File: src/rtl/ro_puf_pkg.sv
// ro_puf_pkg: shared state and mode encodings for the RO scan/measurement blocks.
package ro_puf_pkg;

    typedef enum logic [1:0] {
        S_IDLE   = 2'd0,
        S_SETTLE = 2'd1,
        S_WINDOW = 2'd2
    } state_e;

    localparam logic MODE_DIRECT = 1'b0;
    localparam logic MODE_SCAN   = 1'b1;

endpackage

File: src/rtl/ro_gate_mux.sv
// ro_gate_mux: N_IN:1 oscillator select followed by an AND gate; kept as its own
// hierarchy so the glitch-sensitive path can be marked dont_touch.
module ro_gate_mux #(
    parameter int N_IN  = 16,
    parameter int SEL_W = $clog2(N_IN)
) (
    input  logic [N_IN-1:0]  in,
    input  logic [SEL_W-1:0] select,
    input  logic             gate,
    output logic             out
);

    assign out = in[select] & gate;

endmodule

File: src/rtl/ro_scan_mux.sv
// ro_scan_mux: routes one ring oscillator to ro_out with a settle/measure sequencer
// supporting a single direct window or an automatic scan over a channel range.
module ro_scan_mux
    import ro_puf_pkg::*;
#(
    parameter int N_IN   = 16,
    parameter int SEL_W  = $clog2(N_IN),
    parameter int SETTLE = 8,
    parameter int DWELL  = 1024
) (
    input  logic             clk,
    input  logic             rst_n,
    input  logic [N_IN-1:0]  ro_in,
    input  logic             mode,
    input  logic             sel_valid,
    output logic             sel_ready,
    input  logic [SEL_W-1:0] sel_idx,
    input  logic [SEL_W-1:0] scan_first,
    input  logic [SEL_W-1:0] scan_last,
    input  logic             abort,
    output logic             ro_out,
    output logic [SEL_W-1:0] ch_active,
    output logic             win_open,
    output logic             win_done,
    output logic             scan_done,
    output logic             err
);

    localparam int CNT_MAX = (SETTLE > DWELL) ? SETTLE : DWELL;
    localparam int CW      = $clog2(CNT_MAX + 1);

    state_e           state_q, state_d;
    logic [CW-1:0]    cnt_q, cnt_d;
    logic [SEL_W-1:0] ch_q, ch_d, last_q, last_d, ch_next;
    logic             mode_q, mode_d, gate_q, gate_d;
    logic             win_done_q, win_done_d, scan_done_q, scan_done_d, err_q, err_d;
    logic             bad, cnt_zero;

    assign cnt_zero = (cnt_q == '0);
    assign ch_next  = (ch_q == SEL_W'(N_IN - 1)) ? '0 : ch_q + SEL_W'(1);
    assign bad      = (mode == MODE_SCAN) ? (32'(scan_first) >= N_IN || 32'(scan_last) >= N_IN)
                                          : (32'(sel_idx) >= N_IN);

    always_comb begin
        state_d     = state_q;
        cnt_d       = cnt_q;
        ch_d        = ch_q;
        last_d      = last_q;
        mode_d      = mode_q;
        gate_d      = gate_q;
        win_done_d  = 1'b0;
        scan_done_d = 1'b0;
        err_d       = 1'b0;
        case (state_q)
            S_IDLE: begin
                if (sel_valid && bad) begin
                    err_d = 1'b1;
                end else if (sel_valid) begin
                    ch_d    = (mode == MODE_SCAN) ? scan_first : sel_idx;
                    last_d  = scan_last;
                    mode_d  = mode;
                    cnt_d   = CW'(SETTLE - 1);
                    state_d = S_SETTLE;
                end
            end
            S_SETTLE: begin
                if (abort) begin
                    state_d = S_IDLE;
                end else if (cnt_zero) begin
                    state_d = S_WINDOW;
                    gate_d  = 1'b1;
                    cnt_d   = CW'(DWELL - 1);
                end else begin
                    cnt_d = cnt_q - CW'(1);
                end
            end
            S_WINDOW: begin
                // abort wins over completion, so a cancelled window never reports done
                if (abort) begin
                    state_d = S_IDLE;
                    gate_d  = 1'b0;
                end else if (cnt_zero) begin
                    gate_d     = 1'b0;
                    win_done_d = 1'b1;
                    if (mode_q == MODE_SCAN && ch_q != last_q) begin
                        ch_d    = ch_next;
                        cnt_d   = CW'(SETTLE - 1);
                        state_d = S_SETTLE;
                    end else begin
                        scan_done_d = (mode_q == MODE_SCAN);
                        state_d     = S_IDLE;
                    end
                end else begin
                    cnt_d = cnt_q - CW'(1);
                end
            end
            default: begin
                state_d = S_IDLE;
                gate_d  = 1'b0;
            end
        endcase
    end

    always_ff @(posedge clk or negedge rst_n) begin
        if (!rst_n) begin
            state_q     <= S_IDLE;
            cnt_q       <= '0;
            ch_q        <= '0;
            last_q      <= '0;
            mode_q      <= MODE_DIRECT;
            gate_q      <= 1'b0;
            win_done_q  <= 1'b0;
            scan_done_q <= 1'b0;
            err_q       <= 1'b0;
        end else begin
            state_q     <= state_d;
            cnt_q       <= cnt_d;
            ch_q        <= ch_d;
            last_q      <= last_d;
            mode_q      <= mode_d;
            gate_q      <= gate_d;
            win_done_q  <= win_done_d;
            scan_done_q <= scan_done_d;
            err_q       <= err_d;
        end
    end

    assign sel_ready = (state_q == S_IDLE);
    assign ch_active = ch_q;
    assign win_open  = gate_q;
    assign win_done  = win_done_q;
    assign scan_done = scan_done_q;
    assign err       = err_q;

    (* dont_touch = "true" *)
    ro_gate_mux #(
        .N_IN  (N_IN),
        .SEL_W (SEL_W)
    ) u_gate_mux (
        .in     (ro_in),
        .select (ch_q),
        .gate   (gate_q),
        .out    (ro_out)
    );

endmodule

File: config.mk
export PLATFORM = ihp-sg13g2
export DESIGN_NAME = ro_scan_mux
export DESIGN_NICKNAME = d
export VERILOG_FILES = /design/src/rtl/ro_puf_pkg.sv /design/src/rtl/ro_gate_mux.sv /design/src/rtl/ro_scan_mux.sv
export SDC_FILE = /design/constraint.sdc
export NUM_CORES = 1
export LEC_CHECK = 0
export ABC_AREA = 1
export BUFFER_PORTS_ARGS = -buffer_cell sg13g2_buf_2
export CORE_MARGIN = 22
export CORE_UTILIZATION = 55
export DETAILED_ROUTE_END_ITERATION = 8
export GPL_ROUTABILITY_DRIVEN = 0
export GPL_TIMING_DRIVEN = 0
export HOLD_SLACK_MARGIN = 0.1
export PLACE_DENSITY = 0.82
export SLEW_MARGIN = 15
export SYNTH_ARGS = -nofsm -noshare
export SYNTH_HDL_FRONTEND = slang
export SYNTH_HIERARCHICAL = 1
export SYNTH_SLANG_ARGS = --single-unit
File: constraint.sdc
create_clock -name clk -period 1.7 [get_ports clk]
set_input_delay 0.085 -clock clk [delete_from_list [all_inputs] [get_ports clk]]
set_output_delay 0.085 -clock clk [all_outputs]
set_load 0.01 [all_outputs]
==> results of run 1 <==
per-stage QoR:
step / hold slack, ns / cell area (sq um)
global route: 0.179 / 3600
global placement: 0.276 / 3330
finish: 0.162 / 3600
CTS: 0.156 / 3580
floorplan: 0.167 / 2960
detailed placement: 0.279 / 3390
logic make-up after synthesis:
logic type / count (synthesis) / share of synthesized area [%]
simple gates: 113 / 32.1
compound gates: 30 / 9.25
buf+inv: 38 / 9.06
xor+xnor: 10 / 4.90
flops: 25 / 41.3
other cells: 1 / 0.245
mux: 5 / 3.06
power by group through the flow:
stage / clock network (uW) / logic [uW] / registers [uW]
after floorplan: 0 / 578 / 1190
after global placement: 0 / 756 / 1210
after detailed placement: 0 / 817 / 1200
after CTS: 244 / 830 / 1180
after global routing: 267 / 938 / 1200
final: 240 / 835 / 1180
layout make-up:
| type | count | area, sq um |
|---|---|---|
| Fill cell | 280 | 1640 |
| Clock inverter | 3 | 16.3 |
| Sequential cell | 25 | 1220 |
| Timing Repair Buffer | 59 | 548 |
| Buffer | 2 | 52.6 |
| Clock buffer | 5 | 72.6 |
| Tie cell | 1 | 7.26 |
| Multi-Input combinational cell | 158 | 1460 |
| Inverter | 36 | 216 |
worst register-to-register path, stage delays in order (launching register included):
cell and delay, ns:
dfrbpq_1 0.21, nor2_2 0.09, nand4_1 0.18, nor3_2 0.16, buf_1 0.11, nand4_1 0.20
nor3_2 0.16, buf_1 0.18, nor3_1 0.06, nand2_1 0.04, nand2_1 0.05
metal layers:
metal / vias to the layer above / part of all wire, % / GRT usage [%]
Metal5: - / 0 / 0
Metal4: 0 / 2.3 / 0
Metal3: 23 / 43 / 9.22
Metal2: 623 / 55 / 15.3
Metal1: 856 / - / -
path summary, 6_finish.rpt:
path | startpoint | end | slack, ns
worst min register to register | mode_q | scan_done | 0.30
worst max-delay path | cnt_q[0] | cnt_q[4] | 0.14
worst max register to register | cnt_q[0] | cnt_q[4] | 0.14
min in group asynchronous | rst_n | cnt_q[7] | 0.23
max in group asynchronous | rst_n | cnt_q[0] | 1.18
worst min-delay path | sel_idx[3] | ch_active[3] | 0.16
Yosys cell counts:
master | count | share of area, %
nand2_1 | 52 | 13
inv_1 | 33 | 6.1
dfrbpq_1 | 25 | 41
o21ai_1 | 16 | 4.9
nor2_1 | 14 | 3.4
a21oi_1 | 13 | 4.0
nand3_1 | 12 | 3.7
nor3_1 | 9 | 2.8
nand2b_1 | 7 | 2.1
xnor2_1 | 6 | 2.9
mux2_1 | 5 | 3.1
nand2_2 | 4 | 1.5
nor2_2 | 4 | 1.5
xor2_1 | 4 | 2.0
nor2b_1 | 3 | 0.92
nand4_1 | 2 | 0.73
nor3_2 | 2 | 1.1
a22oi_1 | 1 | 0.37
and3_1 | 1 | 0.43
buf_1 | 1 | 0.24
buf_16 | 1 | 1.5
inv_2 | 1 | 0.24
inv_4 | 1 | 0.37
inv_8 | 1 | 0.61
nand2b_2 | 1 | 0.49
nor2b_2 | 1 | 0.43
nor4_1 | 1 | 0.37
tielo | 1 | 0.24
flip-flops by register name, summed over array words and instances (netlist names):
register / flops
win_done: 1
win_open: 1
scan_done: 1
ch_active: 4
last_q: 4
mode_q: 1
cnt_q: 11
state_q: 2
what timing repair did:
action                                 in CTS  in global routing
setup buffers                               2                  3
setup endpoints to repair                  11                  4
hold buffers                                5                  0
endpoints found under the hold margin       5                  0
pin swaps                                   1                  2
==> summary.txt, run 1 <==
Drt
  • Vias per inst: 5.20
  • Total Wirelength: 5.62 mm
  • Drt wl/cell: 19.5 um
  • Final ANT Viol Nets: 0
  • Via count: 1502
  • Residual DRC: 0
  • Routed length on Metal4: 131 um
  • Metal2 WL: 3.10 mm
  • Drt initial violations: 34
  • Metal3 routed WL: 2.40 mm
  • Pre-antenna DRT Iters: 4

Final layout
  • Diode count: 0
  • Non-Filler Instances: 289
  • Final Util: 68.7%
  • Fraction of layout cells with a size suffix above 1: 21.5%
  • Commonest cells after routing, fill and taps aside: nand2_1, buf_2, inv_1
  • Layout Nets: 321
  • Layout area overhead: 21.5%
  • Commonest non-fill, non-tap cell in the layout: nand2_1

Min path
  • Hold-critical path depth: 5
  • Path type of the worst min-delay path: in -> reg

Power and ir drop
  • Pint: 1560 uW
  • Clock share of power: 10.6%
  • Lkg Pwr: 0.121 uW
  • Psw: 697 uW
  • Combinational share of power: 37.0%
  • Pwr/cell area: 627 nW/um^2
  • Sw frac: 30.9%
  • Reg power frac: 52.4%
  • Total power draw: 2260 uW
  • Max IR drop VDD: 5.73 mV

Run
  • Max-Cap Viols: 0

Place
  • Port Buffers: 41
  • Pre-CTS WS: -0.00839 ns
  • Detailed Place HPWL: 4.44 mm
  • Placed cell count: 271

Global routing
  • Initial antenna violation count: 0
  • GRT Total Usage: 5.94%
  • First-pass GRT wire length: 9.24 mm
  • Grt total ovfl: 0
  • Vias in the first global route: 1536
  • Pin count of the biggest net entering global routing: 9

STA
  • Max-fanout violation count: 0
  • Worst-margin pin slew: 0.276 ns
  • Final hold vios: 0
  • Fmax: 0.641 GHz
  • Final Critical Period: 1.56 ns
  • RSZ-0062 raised after global routing: no
  • Final setup violation count: 0
  • Slew HR: 89.0%
  • Final setup margin: 0.140 ns
  • Pins Over Slew Limit: 0
  • Worst Skew: 0.00483 ns
  • Fin crit share: 91.8%
  • TNS Setup: 0 ns

Synth
  • Cells after Synth: 222
  • Sequential element share of the synthesized area: 41.3%
  • Flops & latches, synth: 25
  • Synth Net Count: 255
  • Post-Syn Area per Cell: 13.3 sq um
  • YS warnings: 4
  • Mapped cell area: 2960 sq um
  • Yosys cell types: 28

Critical path
  • Worst path slowest cell: dfrbpq_1
  • Startpoint types: register
  • CP Cell Sequence: nor2_2 > nand4_1 > nor3_2 > buf_1 > nand4_1 > nor3_2 > buf_1 > nor3_1 > nand2_1 > nand2_1
  • Crit. End Element: register
  • Crit path depth: 10
  • Crit path kind: reg -> reg
  • Critical path's top delay family: simple AND/OR/NAND/NOR gates
  • Crit-path max FO: 7
  • Critical Path RT: 1.77 ns
  • Delay of the slowest critical-path stage: 0.21 ns
  • CP bufs+invs: 2
  • Worst r2r path cells: 10
  • Crit path DAT: 1.63 ns

Clock network
  • Reg clk slew, reported paths: 0.05 ns
  • H-tree Lvls: 2
  • PostCTS Resize Cnt: 0
  • Clock Tree Root: buf_4
  • CTS tree: built
  • CTS sink count: 25
  • Clock buffer depth: 2
  • Number of buffers created by CTS: 5
  • Clock latency on the worst-skew pair: 0.19 ns

Outcome
  • Status: finished, final reports clean

Floorplan
  • Initial Util: 56.5%
  • Die X: 117 um
  • Die Span Y: 117 um
  • Tapcells: 0
  • Core ar.: 5240 sq um
  • Cell Rows: 19
  • Ports: 43
  • Die ar.: 13800 sq um
Power figures use the tool's default switching activity.
==> run 2, diff against run 1 <==
REMOVE_ABC_BUFFERS = 1   (was default)
==> summary.txt, run 2 (synthesis results as in run 1) <==
Floorplan
  • Initial Util: 56.5% (unchanged)
  • Die Span Y: 117 um (unchanged)
  • Die ar.: 13800 sq um (unchanged)
  • Ports: 43 (unchanged)
  • Die X: 117 um (unchanged)
  • Tapcells: 0 (unchanged)
  • Cell Rows: 19 (unchanged)
  • Core ar.: 5240 sq um (unchanged)

Global routing
  • GRT Total Usage: 5.89% (-0.045 points)
  • Grt total ovfl: 0 (unchanged)
  • First-pass GRT wire length: 9.06 mm (-1.9%)
  • Initial antenna violation count: 0 (unchanged)
  • Pin count of the biggest net entering global routing: 9 (unchanged)
  • Vias in the first global route: 1535 (-0.065%)

Drt
  • Metal2 WL: 3.10 mm (about the same)
  • Max Used Layer: Metal4
  • Total Wirelength: 5.63 mm (about the same)
  • Drt wl/cell: 19.4 um (-0.27%)
  • Routed length on Metal4: 118 um (-9.9%)
  • Final ANT Viol Nets: 0 (unchanged)
  • Metal3 routed WL: 2.41 mm (+0.67%)
  • Drt initial violations: 54 (+59%)
  • Pre-antenna DRT Iters: 4 (unchanged)
  • Via count: 1539 (+2.5%)
  • Residual DRC: 0 (unchanged)
  • Vias per inst: 5.31 (+2.1%)

STA
  • Pins Over Slew Limit: 0 (unchanged)
  • Slew HR: 88.9% (about the same)
  • Fin crit share: 92.3% (+0.55 points)
  • Worst-margin pin slew: 0.277 ns (+0.00185 ns)
  • Final setup violation count: 0 (unchanged)
  • Worst Skew: 0.00320 ns (-0.00163 ns)
  • Final setup margin: 0.130 ns (-0.00935 ns)
  • Fmax: 0.637 GHz (-0.60%)
  • Max-fanout violation count: 0 (unchanged)
  • Final Critical Period: 1.57 ns (+0.00935 ns)
  • Final hold vios: 0 (unchanged)
  • RSZ-0062 raised after global routing: no

Final layout
  • Commonest non-fill, non-tap cell in the layout: nand2_1
  • Fraction of layout cells with a size suffix above 1: 21.4% (-0.074 points)
  • Layout Nets: 322 (+0.31%)
  • Final Util: 68.2% (-0.52 points)
  • Commonest cells after routing, fill and taps aside: nand2_1, buf_2, inv_1
  • Max reg flops: 11 (unchanged)
  • Largest register by flop count: cnt_q
  • Layout area overhead: 20.6%
  • Fillers: 278 (-0.71%)
  • Diode count: 0 (unchanged)

Clock network
  • Clock latency on the worst-skew pair: 0.20 ns (about the same)
  • CTS tree: built
  • Number of buffers created by CTS: 5 (unchanged)
  • Reg clk slew, reported paths: 0.05 ns (about the same)
  • Clock Tree Root: buf_4
  • Clock buffer depth: 2 (unchanged)
  • H-tree Lvls: 2 (unchanged)
  • CTS sink count: 25 (unchanged)

Critical path
  • Crit Reg-Reg Startpoint: cnt_q[0]
  • Crit path DAT: 1.64 ns (about the same)
  • Worst path slowest cell: dfrbpq_1
  • Delay of the slowest critical-path stage: 0.21 ns (about the same)
  • Crit path kind: reg -> reg
  • CP bufs+invs: 1 (-1)
  • Crit. End Element: register
  • CP Cell Sequence: nor2_2 > nand4_1 > nor3_2 > nand3_1 > nor2_1 > nand2_2 > nand2_1 > nand2_2 > buf_1 > o21ai_1
  • Critical path's top delay family: simple AND/OR/NAND/NOR gates
  • Crit path depth: 10 (unchanged)
  • Crit-path max FO: 8 (+1)
  • Critical Path RT: 1.77 ns (about the same)
  • Critical Path Source: cnt_q[0]
  • Startpoint types: register
  • Worst r2r path cells: 10 (unchanged)
  • Most used cell, CP: nand2_2

Place
  • Detailed Place HPWL: 4.44 mm (about the same)
  • Pre-CTS WS: -0.0276 ns (-0.0192 ns)
  • Port Buffers: 41 (unchanged)

Power and ir drop
  • Lkg Pwr: 0.122 uW (+0.68%)
  • Max IR drop VDD: 8.51 mV (+49%)
  • Pwr/cell area: 623 nW/um^2 (-0.65%)

Outcome
  • Status: finished, final reports clean

Min path
  • Hold-critical path depth: 5 (unchanged)
  • Path type of the worst min-delay path: in -> reg
  • Worst Hold Launch: sel_valid

Run
  • Max-Cap Viols: 0 (unchanged)
## run 2: cell types whose count changed in the layout (fill, tap and decap cells not counted)
cell	delta
nand2_2	+1
buf_16	-1
nand2_1	-1
buf_1	+2
## run 2: worst paths after layout
path / to / slack, ns
hold reg to reg: scan_done / 0.30
setup reg to reg: ch_active[1] / 0.13
setup / recovery: ch_active[1] / 0.13
min in group asynchronous: cnt_q[7] / 0.21
hold / removal: state_q[0] / 0.16
max in group asynchronous: cnt_q[0] / 1.14
## run 2: worst reg2reg max path, delay by kind of cell (launching register included)
kind	cells	stage delay, ns
buffers and inverters	1	0.14
DFF	1	0.21
AOI/OAI and AO/OA	1	0.11
and+or+nand+nor	8	0.98
## run 2: report_power, final
part / switching [uW] / internal [uW]
Clock: 133 / 114
Combinational: 461 / 352
Sequential: 107 / 1060
Total: 700 / 1520
## run 2: repair_timing
action,in CTS,in global routing
resized for setup,0,1
hold buffers,5,0
endpoints found under the hold margin,5,0
pin swaps,0,3
setup endpoints to repair,11,13
setup buffers,1,6
## run 2: cell type report
type | instances | area, sq um | share of cell area (%)
clock buffer | 5 | 72.6 | 2.03
timing repair buffer | 62 | 570 | 15.9
sequential | 25 | 1220 | 34.3
tie | 1 | 7.26 | 0.203
inverter | 36 | 216 | 6.04
clock inverter | 3 | 16.3 | 0.457
multi-input combinational | 158 | 1470 | 41.0
## run 2: stage by stage
stage / area, sq um / total power (uW) / hold WS (ns) / TNS (ns) / instances
5_1_grt: 3570 / 2370 / 0.169 / 0 / 290
3_5_place_dp: 3350 / 1970 / 0.258 / -0.0785 / 270
6_report: 3570 / 2220 / 0.165 / 0 / 290
3_3_place_gp: 3280 / 1920 / 0.273 / 0 / 261
2_1_floorplan: 2910 / 1720 / 0.167 / 0 / 220
4_1_cts: 3530 / 2220 / 0.159 / 0 / 284
## run 2: routing by layer
| metal | track usage, % | up-vias |
|---|---|---|
| Metal1 | - | 855 |
| Metal2 | 15.5 | 662 |
| Metal3 | 8.94 | 22 |
| Metal4 | 0 | 0 |
| Metal5 | 0 | - |
==> run 3, diff against run 2 <==
CORE_UTILIZATION = 59   (was 55)
PLACE_DENSITY = 0.87   (was 0.82)
clock period = 2 ns   (was 1.7 ns; I/O delays follow)
==> summary.txt, run 3 (synthesis results as in run 1) <==
Floorplan
  • Cell Rows: 18 (-1)
  • Die Span Y: 115 um (-2.2%)
  • Core ar.: 4800 sq um (-8.4%)
  • Die X: 115 um (-2.2%)
  • Die ar.: 13200 sq um (-4.3%)
  • Ports: 43 (unchanged)
  • Initial Util: 61.7% (+5.2 points)
  • Tapcells: 0 (unchanged)

STA
  • RSZ-0062 raised after global routing: no
  • Fmax: 0.567 GHz (-11%)
  • Final hold vios: 0 (unchanged)
  • Slew HR: 88.9% (about the same)
  • Fin crit share: 88.1% (-4.2 points)
  • Final Critical Period: 1.76 ns (+0.193 ns)
  • TNS Setup: 0 ns (unchanged)
  • Pins Over Slew Limit: 0 (unchanged)
  • Worst Skew: 0.00422 ns (+0.00102 ns)
  • Max-fanout violation count: 0 (unchanged)
  • Final setup margin: 0.237 ns (+0.107 ns)
  • Worst-margin pin slew: 0.277 ns (-0.000195 ns)
  • Final setup violation count: 0 (unchanged)

Critical path
  • Crit path DAT: 1.84 ns (+0.20 ns)
  • Reg-to-Reg End: cnt_q[3]
  • Crit Reg-Reg Startpoint: ch_active[2]
  • Startpoint types: register
  • Crit path depth: 12 (+2)
  • End point of the critical path: cnt_q[3]
  • Crit path kind: reg -> reg
  • Worst path slowest cell: buf_1
  • Crit-path max FO: 8 (unchanged)
  • Critical path's top delay family: simple AND/OR/NAND/NOR gates
  • CP Cell Sequence: buf_1 > buf_1 > xor2_1 > nor3_1 > nand2_1 > nand2_1 > nand2_1 > nor3_2 > nor2_2 > inv_4 > nand2_1 > nand2_1
  • Worst r2r path cells: 12 (+2)
  • Critical Path Source: ch_active[2]
  • Critical Path RT: 2.08 ns (+0.31 ns)
  • Crit. End Element: register
  • Delay of the slowest critical-path stage: 0.23 ns (+0.02 ns)
  • Most used cell, CP: nand2_1
  • CP bufs+invs: 3 (+2)
  • Register-to-Register Setup Slack: 0.24 ns (+0.11 ns)

Clock network
  • CTS sink count: 25 (unchanged)
  • Clock Tree Root: buf_4
  • Reg clk slew, reported paths: 0.05 ns (about the same)
  • Setup Fix Bufs, Post-CTS: 0 (-1)
  • H-tree Lvls: 2 (unchanged)
  • Number of buffers created by CTS: 5 (unchanged)
  • CTS tree: built
  • Clock latency on the worst-skew pair: 0.20 ns (about the same)
  • Clock buffer depth: 2 (unchanged)

Final layout
  • Commonest cells after routing, fill and taps aside: nand2_1, buf_2, inv_1
  • Commonest non-fill, non-tap cell in the layout: nand2_1
  • Largest register by flop count: cnt_q
  • Diode count: 0 (unchanged)
  • Fraction of layout cells with a size suffix above 1: 21.6% (+0.18 points)
  • Layout Nets: 315 (-2.2%)
  • Max reg flops: 11 (unchanged)
  • Layout area overhead: 18.7%

Global routing
  • First-pass GRT wire length: 8.65 mm (-4.5%)
  • Initial antenna violation count: 0 (unchanged)
  • Pin count of the biggest net entering global routing: 9 (unchanged)
  • Grt total ovfl: 0 (unchanged)
  • GRT Total Usage: 6.04% (+0.14 points)
  • Vias in the first global route: 1479 (-3.6%)

Drt
  • Drt initial violations: 64 (+19%)
  • Total Wirelength: 5.37 mm (-4.5%)
  • Residual DRC: 0 (unchanged)
  • Via count: 1460 (-5.1%)
  • Vias per inst: 5.16 (-2.8%)
  • Final ANT Viol Nets: 0 (unchanged)
  • Drt wl/cell: 19.0 um (-2.2%)
  • Pre-antenna DRT Iters: 4 (unchanged)

Min path
  • Path type of the worst min-delay path: in -> reg

Outcome
  • Status: finished, final reports clean

Power and ir drop
  • Max IR drop VDD: 2.63 mV (-69%)
  • Pwr/cell area: 532 nW/um^2 (-15%)
  • Lkg Pwr: 0.0942 uW (-23%)

Place
  • Detailed Place HPWL: 4.32 mm (-2.8%)
  • Port Buffers: 41 (unchanged)
  • Pre-CTS WS: 0.264 ns (+0.292 ns)

Run
  • Max-Cap Viols: 0 (unchanged)
## run 3: cell count changes in the layout (fill, tap and decap cells not counted), sizes merged
| cell | delta |
|---|---|
| buf | -7 |
## run 3: per-layer routing
layer | track usage, % | vias to the layer above | part of all wire (%) | wire, um
Metal1 | - | 840 | - | -
Metal2 | 15.9 | 612 | 55 | 2950
Metal3 | 9.15 | 8 | 44 | 2370
Metal4 | 0 | 0 | 1.0 | 54
Metal5 | 0 | - | 0 | 0
## run 3: cell type report
type                    instances  area, sq um
multi-input cells             158         1460
fillers                       257         1280
flip-flops and latches         25         1220
repair buffers                 55          519
inverters                      36          216
clock buffers                   5         72.6
clock inverters                 3         16.3
tie cells                       1         7.26
## run 3: power by group
group / switching, uW / internal [uW] / total [uW]
clock network: 108 / 96.9 / 205
registers: 89.7 / 900 / 989
logic: 382 / 295 / 677
total: 580 / 1290 / 1870
## run 3: stage by stage
| step | instance area, sq um | utilization, % | power (uW) | hold WS [ns] | cells |
|---|---|---|---|---|---|
| 6_report | 3520 | 73.3 | 1870 | 0.173 | 283 |
| 5_1_grt | 3520 | 73.3 | 2000 | 0.177 | 283 |
| 4_1_cts | 3470 | 72.3 | 1880 | 0.105 | 280 |
| 3_5_place_dp | 3350 | 69.7 | 1670 | 0.276 | 270 |
| 3_3_place_gp | 3280 | 68.4 | 1630 | 0.279 | 261 |
| 2_1_floorplan | 2910 | - | 1460 | 0.182 | 220 |
## run 3: worst min-delay path by stage
stage            startpoint      endpoint  slack [ns]  cells after the start
3_3_place_gp         mode_q     scan_done        0.28                      2
3_5_place_dp          abort    state_q[1]        0.28                      2
5_1_grt               rst_n      cnt_q[8]        0.18                      2
4_1_cts        scan_last[2]     last_q[2]        0.10                      2
2_1_floorplan         abort    state_q[1]        0.18                      1
6_report         sel_idx[3]  ch_active[3]        0.17                      5
## run 3: tightest hold or removal path: cells and delay by family
family | cells | cell delay (ns)
AO/OA/AOI/OAI | 3 | 0.15
buffers and inverters | 2 | 0.09
## run 3: what timing repair did
action,4_1_cts,5_1_grt
gates resized for setup,0,0
hold endpoints to repair,2,3
hold buffers,2,3
